[src/rtl/intersection_phase_scheduler_pkg.sv]
// traffic_pkg: light codes and phase codes shared with the signal-head drivers
package traffic_pkg;
  typedef enum logic [1:0] {RED = 2'b00, GREEN = 2'b01, YELLOW = 2'b10} light_t;
  typedef enum logic [2:0] {
    ALLRED_INIT = 3'd0,
    NS_GREEN    = 3'd1,
    NS_YELLOW   = 3'd2,
    ALLRED      = 3'd3,
    PED_WALK    = 3'd4,
    EW_GREEN    = 3'd5,
    EW_YELLOW   = 3'd6
  } phase_t;
endpackage

[src/rtl/intersection_phase_scheduler_if.sv]
// intersection_phase_scheduler_if: sensor inputs and signal-head outputs of the scheduler
interface intersection_phase_scheduler_if;
  import traffic_pkg::*;
  logic car_ns, car_ew, ped_req, ped_ack, walk;
  light_t light_ns, light_ew;
  phase_t phase;
  modport master(output car_ns, car_ew, ped_req, input ped_ack, light_ns, light_ew, walk, phase);
  modport slave(input car_ns, car_ew, ped_req, output ped_ack, light_ns, light_ew, walk, phase);
endinterface

[src/rtl/intersection_phase_scheduler_timer.sv]
// phase_timer: saturating cycle counter, cleared on every phase change
module phase_timer #(
  parameter int unsigned CNT_W = 4
) (
  input  logic             clk,
  input  logic             rst_n,
  input  logic             clear,
  input  logic             en,
  output logic [CNT_W-1:0] count
);
  always_ff @(posedge clk or negedge rst_n)
    if (!rst_n) count <= '0;
    else if (clear) count <= '0;
    else if (en && count != '1) count <= count + CNT_W'(1);
endmodule

[src/rtl/intersection_phase_scheduler.sv]
// intersection_phase_scheduler: NS/EW/pedestrian phase sequencing with all-red clearance
module intersection_phase_scheduler
  import traffic_pkg::*;
#(
  parameter int unsigned GREEN_MIN   = 8,
  parameter int unsigned GREEN_MAX   = 15,
  parameter int unsigned YELLOW_TIME = 4,
  parameter int unsigned ALLRED_TIME = 2,
  parameter int unsigned WALK_TIME   = 10,
  parameter int unsigned CNT_W       = 4
) (
  input logic clk,
  input logic rst_n,
  intersection_phase_scheduler_if.slave bus
);
  typedef logic [CNT_W-1:0] cnt_t;
  localparam cnt_t G_MIN = cnt_t'(GREEN_MIN - 1);
  localparam cnt_t G_MAX = cnt_t'(GREEN_MAX - 1);
  localparam cnt_t Y_END = cnt_t'(YELLOW_TIME - 1);
  localparam cnt_t R_END = cnt_t'(ALLRED_TIME - 1);
  localparam cnt_t W_END = cnt_t'(WALK_TIME - 1);
  localparam int unsigned T_MAX = (1 << CNT_W) - 1;
  if (GREEN_MIN > GREEN_MAX || GREEN_MIN == 0 || YELLOW_TIME == 0 || ALLRED_TIME == 0 ||
      WALK_TIME == 0 || GREEN_MAX > T_MAX || YELLOW_TIME > T_MAX || ALLRED_TIME > T_MAX ||
      WALK_TIME > T_MAX) begin : g_param_check
    $error("intersection_phase_scheduler: illegal timing parameters");
  end
  phase_t state, nxt;
  cnt_t timer;
  logic ped_pending, next_ew, walk_entry;
  phase_timer #(.CNT_W(CNT_W)) u_timer (
    .clk(clk),
    .rst_n(rst_n),
    .clear(nxt != state),
    .en(1'b1),
    .count(timer)
  );
  // Green yields only when the other road or the crossing is waiting.
  always_comb begin
    nxt = state;
    case (state)
      ALLRED_INIT: if (timer == R_END) nxt = ped_pending ? PED_WALK : NS_GREEN;
      NS_GREEN:    if ((bus.car_ew || ped_pending) &&
                       ((timer >= G_MIN && !bus.car_ns) || timer >= G_MAX)) nxt = NS_YELLOW;
      NS_YELLOW:   if (timer == Y_END) nxt = ALLRED;
      ALLRED:      if (timer == R_END) nxt = ped_pending ? PED_WALK : next_ew ? EW_GREEN : NS_GREEN;
      PED_WALK:    if (timer == W_END) nxt = next_ew ? EW_GREEN : NS_GREEN;
      EW_GREEN:    if ((bus.car_ns || ped_pending) &&
                       ((timer >= G_MIN && !bus.car_ew) || timer >= G_MAX)) nxt = EW_YELLOW;
      EW_YELLOW:   if (timer == Y_END) nxt = ALLRED;
      default:     nxt = ALLRED_INIT;
    endcase
  end
  assign walk_entry = nxt == PED_WALK && state != PED_WALK;
  // Outputs are registered from the next state so they change on the entering edge.
  always_ff @(posedge clk or negedge rst_n)
    if (!rst_n) begin
      state        <= ALLRED_INIT;
      ped_pending  <= 1'b0;
      next_ew      <= 1'b0;
      bus.light_ns <= RED;
      bus.light_ew <= RED;
      bus.walk     <= 1'b0;
      bus.ped_ack  <= 1'b0;
      bus.phase    <= ALLRED_INIT;
    end else begin
      state        <= nxt;
      ped_pending  <= bus.ped_req | (ped_pending & !walk_entry);
      if ((state == NS_YELLOW || state == EW_YELLOW) && nxt == ALLRED) next_ew <= state == NS_YELLOW;
      bus.light_ns <= nxt == NS_GREEN ? GREEN : nxt == NS_YELLOW ? YELLOW : RED;
      bus.light_ew <= nxt == EW_GREEN ? GREEN : nxt == EW_YELLOW ? YELLOW : RED;
      bus.walk     <= nxt == PED_WALK;
      bus.ped_ack  <= walk_entry;
      bus.phase    <= nxt;
    end
endmodule

[src/flat_wrapper.sv]
// flat-port wrapper written by rule: the top's interface ports become plain ports
module intersection_phase_scheduler_flat import traffic_pkg::*;
#(
  parameter int unsigned GREEN_MIN   = 8,
  parameter int unsigned GREEN_MAX   = 15,
  parameter int unsigned YELLOW_TIME = 4,
  parameter int unsigned ALLRED_TIME = 2,
  parameter int unsigned WALK_TIME   = 10,
  parameter int unsigned CNT_W       = 4
)
  (clk, rst_n, bus_car_ns, bus_car_ew, bus_ped_req, bus_ped_ack, bus_light_ns, bus_light_ew, bus_walk, bus_phase);
  intersection_phase_scheduler_if bus_i ();
  input logic clk;
  input logic rst_n;
  input wire logic [$bits(bus_i.car_ns)-1:0] bus_car_ns;
  input wire logic [$bits(bus_i.car_ew)-1:0] bus_car_ew;
  input wire logic [$bits(bus_i.ped_req)-1:0] bus_ped_req;
  output wire logic [$bits(bus_i.ped_ack)-1:0] bus_ped_ack;
  output wire logic [$bits(bus_i.light_ns)-1:0] bus_light_ns;
  output wire logic [$bits(bus_i.light_ew)-1:0] bus_light_ew;
  output wire logic [$bits(bus_i.walk)-1:0] bus_walk;
  output wire logic [$bits(bus_i.phase)-1:0] bus_phase;
  assign bus_i.car_ns = bus_car_ns;
  assign bus_i.car_ew = bus_car_ew;
  assign bus_i.ped_req = bus_ped_req;
  assign bus_ped_ack = bus_i.ped_ack;
  assign bus_light_ns = bus_i.light_ns;
  assign bus_light_ew = bus_i.light_ew;
  assign bus_walk = bus_i.walk;
  assign bus_phase = bus_i.phase;
  intersection_phase_scheduler #(.GREEN_MIN(GREEN_MIN), .GREEN_MAX(GREEN_MAX), .YELLOW_TIME(YELLOW_TIME), .ALLRED_TIME(ALLRED_TIME), .WALK_TIME(WALK_TIME), .CNT_W(CNT_W)) u_core (.clk(clk), .rst_n(rst_n), .bus(bus_i));
endmodule
[config.mk]
export PLATFORM = ihp-sg13g2
export DESIGN_NAME = intersection_phase_scheduler_flat
export DESIGN_NICKNAME = d
export VERILOG_FILES = /design/src/rtl/intersection_phase_scheduler_pkg.sv /design/src/rtl/intersection_phase_scheduler_if.sv /design/src/rtl/intersection_phase_scheduler_timer.sv /design/src/rtl/intersection_phase_scheduler.sv /design/src/flat_wrapper.sv
export SDC_FILE = /design/constraint.sdc
export NUM_CORES = 1
export LEC_CHECK = 0
export BUFFER_PORTS_ARGS = -buffer_cell sg13g2_buf_2
export CAP_MARGIN = 20
export CORE_MARGIN = 20
export CORE_UTILIZATION = 40
export DETAILED_ROUTE_END_ITERATION = 7
export PLACE_DENSITY_LB_ADDON = 0.3
export SETUP_SLACK_MARGIN = 0.4
export SLEW_MARGIN = 40
export SYNTH_ARGS = -nofsm -noshare
export SYNTH_HDL_FRONTEND = slang
export SYNTH_SLANG_ARGS = --single-unit
[constraint.sdc]
create_clock -name clk -period 1.9 [get_ports clk]
set_input_delay 0.38 -clock clk [delete_from_list [all_inputs] [get_ports clk]]
set_output_delay 0.38 -clock clk [all_outputs]
set_load 0.05 [all_outputs]
==> results.py, run 1 <==
metrics = {
    "synth": {
        "syn_nets": 123,
        "syn-cell-area_um2": 1730,
        "yosysTopAreaCell": "dfrbpq_1",
        "synth.avg_cell_area_um2": 14.6,
        "synth_area_leaders": "dfrbpq_1, a21oi_1, o21ai_1",
        "ys_warn_count": 1,
        "synth_top_cell_area_share_pct": 42.6,
        "synth.distinct_cells": 26,
        "yosysSeqAreaShare_pct": 42.6,
        "yosys_register_bits": 15,
        "syn_inst": 118,
    },
    "timing": {
        "rsz0062_at_grt": "false",
        "finalCriticalPeriod_ns": 1.24,
        "setup-tns-final_ns": 0,
        "drv_fanout": 0,
        "timing.final.ws_setup_ns": 0.657,
        "final_hold_viol_count": 0,
        "finalClockSkew_ns": 0.00636,
        "setup_viol": 0,
        "finalMaxSlewViolations": 0,
        "worst_pin_slew_ns": 0.261,
        "relSlewSlack_pct": 89.6,
        "max_freq_mhz": 804,
        "fin_crit_sh_pct": 65.4,
    },
    "setup_path": {
        "rr_startpoint": "u_core.bus.phase[1]",
        "cp.arrival_ns": 1.28,
        "crit_path_top_delay_cell": "dfrbpq_1",
        "worstPathRequired_ns": 1.94,
        "criticalPathCategory": "reg2reg",
        "r2r_slack_ns": 0.66,
        "cp-start-kind": "register",
        "crit_path_max_fanout": 8,
        "r2r_cells": 7,
        "r2r-end": "u_core.bus.walk",
        "crit_chain": "buf_1, buf_1, nand3_1, o21ai_1, and3_1, nor2_2, nor3_1",
        "max_stage_delay_ns": 0.25,
        "critPathCaptureType": "register",
        "critPathMostFrequentCell": "buf_1",
    },
    "final_layout": {
        "postLayoutCoreUtil_pct": 47.5,
        "diodes": 0,
        "design_area_um2": 1880,
        "area_growth_pct": 8.73,
        "nets": 147,
        "drive_gt1_share_pct": 15.6,
    },
    "placement": {
        "hpwlAfterDp_um": 2640,
        "dp_slack_ns": 0.621,
        "gp_congestion": 0.453,
        "dpl-instance-area_um2": 1830,
        "io_buffers": 13,
    },
    "min_path": {
        "holdPathEnd": "u_core.next_ew",
        "hold_class": "reg2reg",
        "holdPathStages": 2,
        "worstHoldStart": "u_core.next_ew",
    },
    "cts": {
        "numCtsBuffers": 5,
        "tritoncts": "done",
        "htreeDepth": 2,
        "clockBufferDepth": 2,
        "hold_buffers": 0,
        "cts_resized": 0,
        "clk_latency_ns": 0.18,
        "clk_pin_slew_worst_paths_ns": 0.05,
        "clock_sinks": 15,
        "postCtsSetupBuffers": 0,
        "root_buffer": "buf_2",
    },
    "global_route": {
        "grt_pass1_vias": 887,
        "grt_use_total_pct": 4.49,
        "grt_start_max_net_pins": 9,
        "antenna_found_initial": 0,
        "grt_pass1_wl_um": 5400,
        "grt_overflow_total": 0,
    },
    "pwr": {
        "powerDensity_nw_per_um2": 808,
        "leakage_nw": 134,
        "power_mw": 1.52,
        "peakVddDrop_v": 0.00347,
    },
    "floorplan": {
        "die-area_um2": 11200,
        "die_height_um": 106,
        "rows": 16,
        "coreArea_um2": 3950,
        "taps": 0,
        "die_w_um": 106,
        "initial_core_util_pct": 43.7,
        "design.portCount": 14,
    },
    "drt": {
        "wl_um": 3290,
        "drt-pass1-iter-count": 5,
        "viasPerCell": 6.48,
        "route.detailed.drc": 0,
        "drt_iter0_drc": 38,
        "wl_per_cell_um": 23.4,
        "ant_nets": 0,
        "routed-via-count": 913,
    },
    "flow_run": {
        "drv_cap": 0,
    },
    "outcome": {
        "status": "completed",
    },
}
[metrics by stage]
step	instances	hold slack (ns)
finish	141	0.309
global route	141	0.323
CTS	141	0.310
detailed placement	135	0.297
global placement	135	0.292
floorplan	118	0.273
[synth_stat cells (all sizes together)]
master / count
nand3: 5
a21o: 3
dfrbpq: 15
inv: 9
nand2b: 8
nand3b: 1
nand2: 5
a22oi: 6
a21oi: 13
o21ai: 12
and4: 1
nor3: 10
buf: 5
a221oi: 4
or2: 3
nor2b: 2
xor2: 1
nor4: 1
and2: 3
and3: 1
nor2: 10
[routing by layer]
| metal | vias to the layer above | part of all wire (%) | wire, um | track usage [%] |
|---|---|---|---|---|
| Metal5 | - | 0 | 0 | 0 |
| Metal4 | 0 | 3.2 | 106 | 0 |
| Metal3 | 19 | 43 | 1410 | 6.51 |
| Metal2 | 417 | 54 | 1770 | 12.2 |
| Metal1 | 477 | - | - | - |
[cells in the final DEF (no fill, tap or decap), types with 3 or more instances in the layout]
cell type and instances:
a21o_1 3, a21oi_1 13, a221oi_1 4, a22oi_1 6
and2_1 3, buf_1 9, buf_2 18, dfrbpq_1 15
inv_1 8, nand2_1 5, nand2b_1 8, nand3_1 5
nor2_1 8, nor3_1 10, o21ai_1 12, or2_1 3
[power breakdown]
group | internal (mW) | switching (mW) | total [mW]
clock | 0.0534 | 0.0655 | 0.119
combinational | 0.230 | 0.464 | 0.694
sequential | 0.617 | 0.0867 | 0.703
total | 0.900 | 0.616 | 1.52
[cells by family after synthesis]
family                    synth area share, %
buffers and inverters                    8.10
xor gates and xnor gates                0.841
AOI/OAI and AO/OA                        22.5
and+or+nand+nor                          26.0
DFF                                      42.6
[layout make-up]
| cell class | instances | area [um2] |
|---|---|---|
| Clock buffer | 5 | 45.4 |
| Sequential cell | 15 | 735 |
| Timing Repair Buffer | 22 | 183 |
| Fill cell | 253 | 2070 |
| Multi-Input combinational cell | 89 | 851 |
| Inverter | 9 | 56.2 |
| Clock inverter | 1 | 5.44 |
[how the worst max path moves through the flow]
stage / start / end / slack [ns] / cells after the start
floorplan: u_core.bus.phase[2] / u_core.u_timer.count[2] / 0.76 / 5
global route: u_core.u_timer.count[3] / u_core.u_timer.count[2] / 0.53 / 6
global placement: bus_car_ew / u_core.u_timer.count[3] / 0.65 / 6
CTS: u_core.bus.phase[1] / u_core.bus.walk / 0.67 / 7
detailed placement: bus_car_ew / u_core.u_timer.count[2] / 0.62 / 6
finish: u_core.bus.phase[1] / u_core.bus.walk / 0.66 / 7
[sequential cells by signal, indices dropped and copies added (netlist names)]
name                  cells
u_core.bus.walk           1
u_core.bus.light_ew       2
u_core.u_timer.count      4
u_core.ped_pending        1
u_core.next_ew            1
u_core.bus.phase          3
u_core.bus.ped_ack        1
u_core.bus.light_ns       2
[worst max-delay path: cells and delay by family, from the launching register on]
| kind | cells | cell delay [ns] |
|---|---|---|
| AO/OA/AOI/OAI | 1 | 0.08 |
| buffers and inverters | 2 | 0.33 |
| flip-flops | 1 | 0.25 |
| AND/OR/NAND/NOR | 4 | 0.46 |
Power figures use the tool's default switching activity.
==> inputs of run 2 (changes only) <==
- clock period: 1.9 -> 1.2 ns (I/O delays scaled with it)
==> run 2 against run 1 <==
Sequential power rose by 64%; combinational power rose to 2.7 times the previous value; routed wire length rose by 36%; clock power rose by 89%; design area rose by 32%; critical endpoint unchanged.
==> results.py, run 2 (synthesized netlist as in run 1, its figures left out) <==
metrics = {
    "final_layout": {
        "nets": 178,
        "top_register": "u_core.u_timer.count",
        "fillers": 194,
        "final_common_cell": "buf_1",
        "area_growth_pct": 44.1,
        "diodes": 0,
        "multi_input_area_um2": 962,
        "drive_gt1_share_pct": 35.8,
        "final_cell_mix": "buf_1, buf_2, o21ai_1",
        "largest_register_ffs": 4,
        "postLayoutCoreUtil_pct": 63.0,
        "regArea_um2": 749,
        "largestRegisters": "u_core.u_timer.count x4, u_core.bus.phase x3",
    },
    "timing": {
        "timing.final.ws_setup_ns": 0.0656,
        "finalCriticalPeriod_ns": 1.13,
        "finalClockSkew_ns": 0.0235,
        "max_freq_mhz": 881,
        "drv_fanout": 0,
        "finalMaxSlewViolations": 0,
        "rsz0062_at_grt": "true",
        "setup_viol": 0,
        "setup-tns-final_ns": 0,
        "final_hold_viol_count": 0,
        "fin_crit_sh_pct": 94.5,
        "relSlewSlack_pct": 91.8,
        "worst_pin_slew_ns": 0.205,
    },
    "setup_path": {
        "cp-start-kind": "register",
        "crit_path_max_fanout": 5,
        "worstPathRequired_ns": 1.24,
        "cp.arrival_ns": 1.18,
        "criticalPathCategory": "reg2reg",
        "critPathCaptureType": "register",
    },
    "global_route": {
        "grt_use_total_pct": 5.05,
        "grt_pass1_vias": 1030,
        "grt_overflow_total": 0,
        "antenna_found_initial": 0,
        "grt_start_max_net_pins": 9,
        "grt_pass1_wl_um": 6020,
    },
    "cts": {
        "htreeDepth": 2,
        "clockBufferDepth": 2,
        "root_buffer": "buf_2",
        "tritoncts": "done",
        "clock_sinks": 15,
        "numCtsBuffers": 5,
        "hold_buffers": 0,
        "clk_pin_slew_worst_paths_ns": 0.07,
        "clk_latency_ns": 0.19,
    },
    "drt": {
        "wl_metal4_um": 590,
        "wl_per_cell_um": 25.8,
        "routed-via-count": 1120,
        "wl_um": 4470,
        "route.detailed.drc": 0,
        "viasPerCell": 6.47,
        "wl_metal2_um": 2080,
        "metal3WireLength_um": 1780,
        "highest_layer": "Metal5",
        "ant_nets": 0,
        "drt_iter0_drc": 116,
        "drt-pass1-iter-count": 4,
    },
    "floorplan": {
        "taps": 0,
        "initial_core_util_pct": 43.7,
        "rows": 16,
        "design.portCount": 14,
        "die_w_um": 106,
        "coreArea_um2": 3950,
        "die-area_um2": 11200,
        "die_height_um": 106,
    },
    "placement": {
        "io_buffers": 13,
        "dp_slack_ns": 0.0311,
        "gp_congestion": 0.473,
        "hpwlAfterDp_um": 2630,
    },
    "pwr": {
        "powerDensity_nw_per_um2": 1300,
        "peakVddDrop_v": 0.00943,
        "leakage_nw": 113,
    },
    "flow_run": {
        "drv_cap": 0,
    },
    "min_path": {
        "hold_class": "in2reg",
    },
    "outcome": {
        "status": "completed",
    },
}
run 2: worst max-delay path, cell delays in order (launching register included):
cell and delay, ns:
dfrbpq_2 0.22, buf_1 0.10, nor2_2 0.05, a21o_1 0.13, a221oi_1 0.18, nor2_2 0.12, buf_1 0.10, nor3_2 0.09
run 2: cell type report:
type / count / share of cell area (%)
repair buffers: 53 / 26.6
inverters: 9 / 2.26
clock buffers: 6 / 2.12
flip-flops and latches: 15 / 30.1
multi-input cells: 89 / 38.7
clock inverters: 1 / 0.219
run 2: power breakdown:
| group | switching [mW] | internal [mW] |
|---|---|---|
| Sequential | 0.151 | 0.995 |
| Combinational | 0.995 | 0.871 |
| Clock | 0.130 | 0.0945 |
| Total | 1.28 | 1.96 |
run 2: final timing paths:
| check | endpoint | depth (start not counted) | slack [ns] | start |
|---|---|---|---|---|
| worst min register to register | u_core.next_ew | 2 | 0.32 | u_core.next_ew |
| min in group asynchronous | u_core.ped_pending | 1 | 0.30 | rst_n |
| worst min-delay path | u_core.ped_pending | 3 | 0.23 | bus_ped_req |
| max in group asynchronous | u_core.bus.light_ns[1] | 2 | 0.67 | rst_n |
| worst max register to register | u_core.bus.walk | 7 | 0.07 | u_core.u_timer.count[2] |
| worst max-delay path | u_core.bus.walk | 7 | 0.07 | u_core.u_timer.count[2] |
run 2: repair_timing:
item,CTS,global route
setup buffers,11,18
gates resized for setup,19,28
pin swaps,11,18
setup endpoints to repair,18,19
run 2: per-stage QoR:
step / hold slack [ns] / cells / area [um2] / power (mW)
after detailed placement: 0.302 / 137 / 1870 / 2.26
after global placement: 0.289 / 137 / 1870 / 2.24
final: 0.231 / 173 / 2490 / 3.24
after global routing: 0.214 / 173 / 2490 / 3.41
after CTS: 0.221 / 155 / 2120 / 2.72
after floorplan: 0.273 / 118 / 1770 / 2.03
run 2: metal layers:
layer / vias up / global-route usage, %
Metal3: 85 / 7.54
Metal4: 2 / 0.580
Metal5: - / 0
Metal1: 542 / -
Metal2: 491 / 12.9
==> inputs of run 3 (changes only) <==
- SYNTH_HIERARCHICAL: not set -> 1
==> run 3 against run 2 <==
The flow now finishes with violations (negative setup slack); count of clock-buffer cells in the layout increased by 1; core utilization decreased by 1.2 points; critical path depth decreased by 1; global-route usage decreased by 0.19 points; die area decreased by 4.3%; area after synthesis decreased by 6.8%; via count decreased by 11%; design area decreased by 5.5%; non-clock buffer count increased by 2; critical endpoint is now u_core/bus.light_ns[0]; largest cell class unchanged.
==> results.py, run 3 <==
metrics = {
    "synth": {
        "synth.avg_cell_area_um2": 15.3,
        "syn-cell-area_um2": 1610,
        "yosys-top-cells-count": "dfrbpq_1, nor2_1, nor3_1, nand2_1, inv_1",
        "ys_warn_count": 5,
        "ys.flop_type": "dfrbpq_1",
        "synth_simple_gate_area_share_pct": 29.8,
        "synth_compound_area_share_pct": 12.5,
        "yosysSeqAreaShare_pct": 45.7,
        "synth_area_leaders": "dfrbpq_1, nor3_1, nor2_1",
        "yosys_register_bits": 15,
        "synth_xor_area_share_pct": 0.903,
        "yosysTopAreaCell": "dfrbpq_1",
        "synth_top_cell_area_share_pct": 45.7,
        "synth.distinct_cells": 26,
        "syn_inst": 105,
        "synth.most_common_cell": "dfrbpq_1",
        "yosys-mux-area-fraction_pct": 4.51,
        "synth_comb_area_leader": "simple AND/OR/NAND/NOR gates",
    },
    "global_route": {
        "antenna_found_initial": 0,
        "grt_start_max_net_pins": 9,
        "grt_pass1_wl_um": 5640,
        "grt_use_total_pct": 4.87,
        "grt_overflow_total": 0,
        "grt_pass1_vias": 943,
    },
    "drt": {
        "wl_um": 3820,
        "drt_iter0_drc": 95,
        "route.detailed.drc": 0,
        "wl_per_cell_um": 22.3,
        "ant_nets": 0,
        "drt-pass1-iter-count": 4,
        "routed-via-count": 995,
        "highest_layer": "Metal4",
        "wl_metal4_um": 295,
        "wl_metal2_um": 2000,
        "metal3WireLength_um": 1520,
        "viasPerCell": 5.82,
    },
    "timing": {
        "fin_crit_sh_pct": 101,
        "rsz0062_at_grt": "true",
        "setup_viol": 2,
        "relSlewSlack_pct": 91.9,
        "hold_ws_ns": 0.236,
        "max_freq_mhz": 826,
        "finalMaxSlewViolations": 0,
        "finalClockSkew_ns": 0.0133,
        "final_hold_viol_count": 0,
        "finalCriticalPeriod_ns": 1.21,
        "timing.final.ws_setup_ns": -0.00994,
        "drv_fanout": 0,
        "worst_pin_slew_ns": 0.204,
    },
    "setup_path": {
        "critPathCaptureType": "register",
        "crit_path_max_fanout": 3,
        "crit_buf_inv": 1,
        "criticalPathCategory": "reg2reg",
        "max_stage_delay_ns": 0.20,
        "critical-path-top-delay-family": "compound AO/OA/AOI/OAI gates",
        "r2r_slack_ns": -0.01,
        "crit_path_top_delay_cell": "dfrbpq_2",
        "crit_chain": "mux2_1, o21ai_1, nand4_1, buf_1, a221oi_1, nor2_1",
        "worstPathRequired_ns": 1.27,
        "r2r-end": "u_core/bus.light_ns[0]",
        "cp-start-kind": "register",
        "rr_startpoint": "u_core/state[2]",
        "r2r_cells": 6,
        "cp.arrival_ns": 1.28,
    },
    "pwr": {
        "power_mw": 2.79,
        "powerDensity_nw_per_um2": 1190,
        "peakVddDrop_v": 0.00780,
        "leakage_nw": 108,
    },
    "floorplan": {
        "design.portCount": 14,
        "taps": 0,
        "die-area_um2": 10700,
        "rows": 16,
        "die_w_um": 103,
        "initial_core_util_pct": 42.3,
        "die_height_um": 103,
        "coreArea_um2": 3800,
    },
    "cts": {
        "numCtsBuffers": 5,
        "tritoncts": "done",
        "clk_latency_ns": 0.19,
        "root_buffer": "buf_2",
        "clock_sinks": 15,
        "clk_pin_slew_worst_paths_ns": 0.05,
        "htreeDepth": 2,
        "clockBufferDepth": 2,
        "hold_buffers": 0,
    },
    "flow_run": {
        "drv_cap": 0,
    },
    "placement": {
        "gp_congestion": 0.488,
        "hpwlAfterDp_um": 2180,
        "dp_slack_ns": 0.00720,
        "dp.cells": 137,
        "io_buffers": 13,
    },
    "final_layout": {
        "final_cell_mix": "buf_1, buf_2, inv_1, nor2_1, dfrbpq_1",
        "top_register": "u_core/u_timer/count",
        "largest_register_ffs": 4,
        "diodes": 0,
        "postLayoutCoreUtil_pct": 61.7,
        "nets": 175,
        "fillers": 195,
        "area_growth_pct": 46.0,
        "regArea_um2": 748,
        "instances_no_fill": 171,
        "drive_gt1_share_pct": 32.7,
        "final_common_cell": "buf_1",
        "largestRegisters": "u_core/u_timer/count x4, u_core/state x3",
        "multi_input_area_um2": 862,
    },
    "min_path": {
        "worstHoldStart": "bus_ped_req",
        "hold_class": "in2reg",
        "holdPathEnd": "u_core/ped_pending",
        "holdPathStages": 3,
    },
    "outcome": {
        "status": "complete, but fails checks",
        "violations": "negative setup slack",
    },
}
-- run 3: changes by cell type after synthesis, moves of 3 or more --
cell / before / now
o21ai_1: 12 / 7
nand2_1: 5 / 9
a22oi_1: 6 / 3
nor2_1: 8 / 11
mux2_1: 0 / 4
a21oi_1: 13 / 7
-- run 3: timing repair --
| item | 4_1_cts | 5_1_grt |
|---|---|---|
| setup endpoints to repair | 18 | 18 |
| resized for setup | 31 | 9 |
| pin swaps | 15 | 8 |
| setup buffers | 19 | 7 |
-- run 3: worst max path at each step --
stage                                       start                       to  slack (ns)  depth (start not counted)
after global placement                 bus_car_ew  u_core/u_timer/count[1]        0.02                          7
after global routing              u_core/state[2]   u_core/bus.light_ns[0]       -0.11                          6
after CTS                 u_core/u_timer/count[0]  u_core/u_timer/count[1]        0.11                          6
after floorplan                   u_core/state[2]  u_core/u_timer/count[0]       -0.05                          7
final                             u_core/state[2]   u_core/bus.light_ns[0]       -0.01                          6
after detailed placement               bus_car_ew  u_core/u_timer/count[1]       0.007                          7
-- run 3: cell type report --
type	count	area share (%)
Clock inverter	1	0.232
Timing Repair Buffer	55	24.9
Inverter	8	1.93
Multi-Input combinational cell	79	36.7
Tie cell	6	1.85
Sequential cell	15	31.8
Clock buffer	7	2.55
-- run 3: worst reg2reg max path: cells and delay by family, from the launching register on --
kind / cells / stage delay, ns
muxes: 1 / 0.18
buffers and inverters: 1 / 0.13
DFF: 1 / 0.20
and+or+nand+nor: 2 / 0.28
AOI/OAI and AO/OA: 2 / 0.31
-- run 3: where the power goes --
part	switching (mW)	internal (mW)	total, mW
Combinational	0.786	0.717	1.50
Sequential	0.104	0.965	1.07
Clock	0.118	0.103	0.221
-- run 3: per-stage QoR --
stage	setup TNS, ns	area (um2)
after floorplan	-0.185	1680
after global placement	0	1850
final	-0.0186	2350
after detailed placement	0	1850
after global routing	-0.558	2350
after CTS	0	2230
-- run 3: logic make-up after synthesis --
logic type      after synthesis
xor+xnor                      1
simple gates                 54
mux                           4
buf+inv                      10
compound gates               20
other cells                   1
flops                        15
-- run 3: per-layer routing --
metal	vias up	track usage [%]
Metal1	506	-
Metal2	443	12.4
Metal3	46	7.30
Metal5	-	0
Metal4	0	0.550
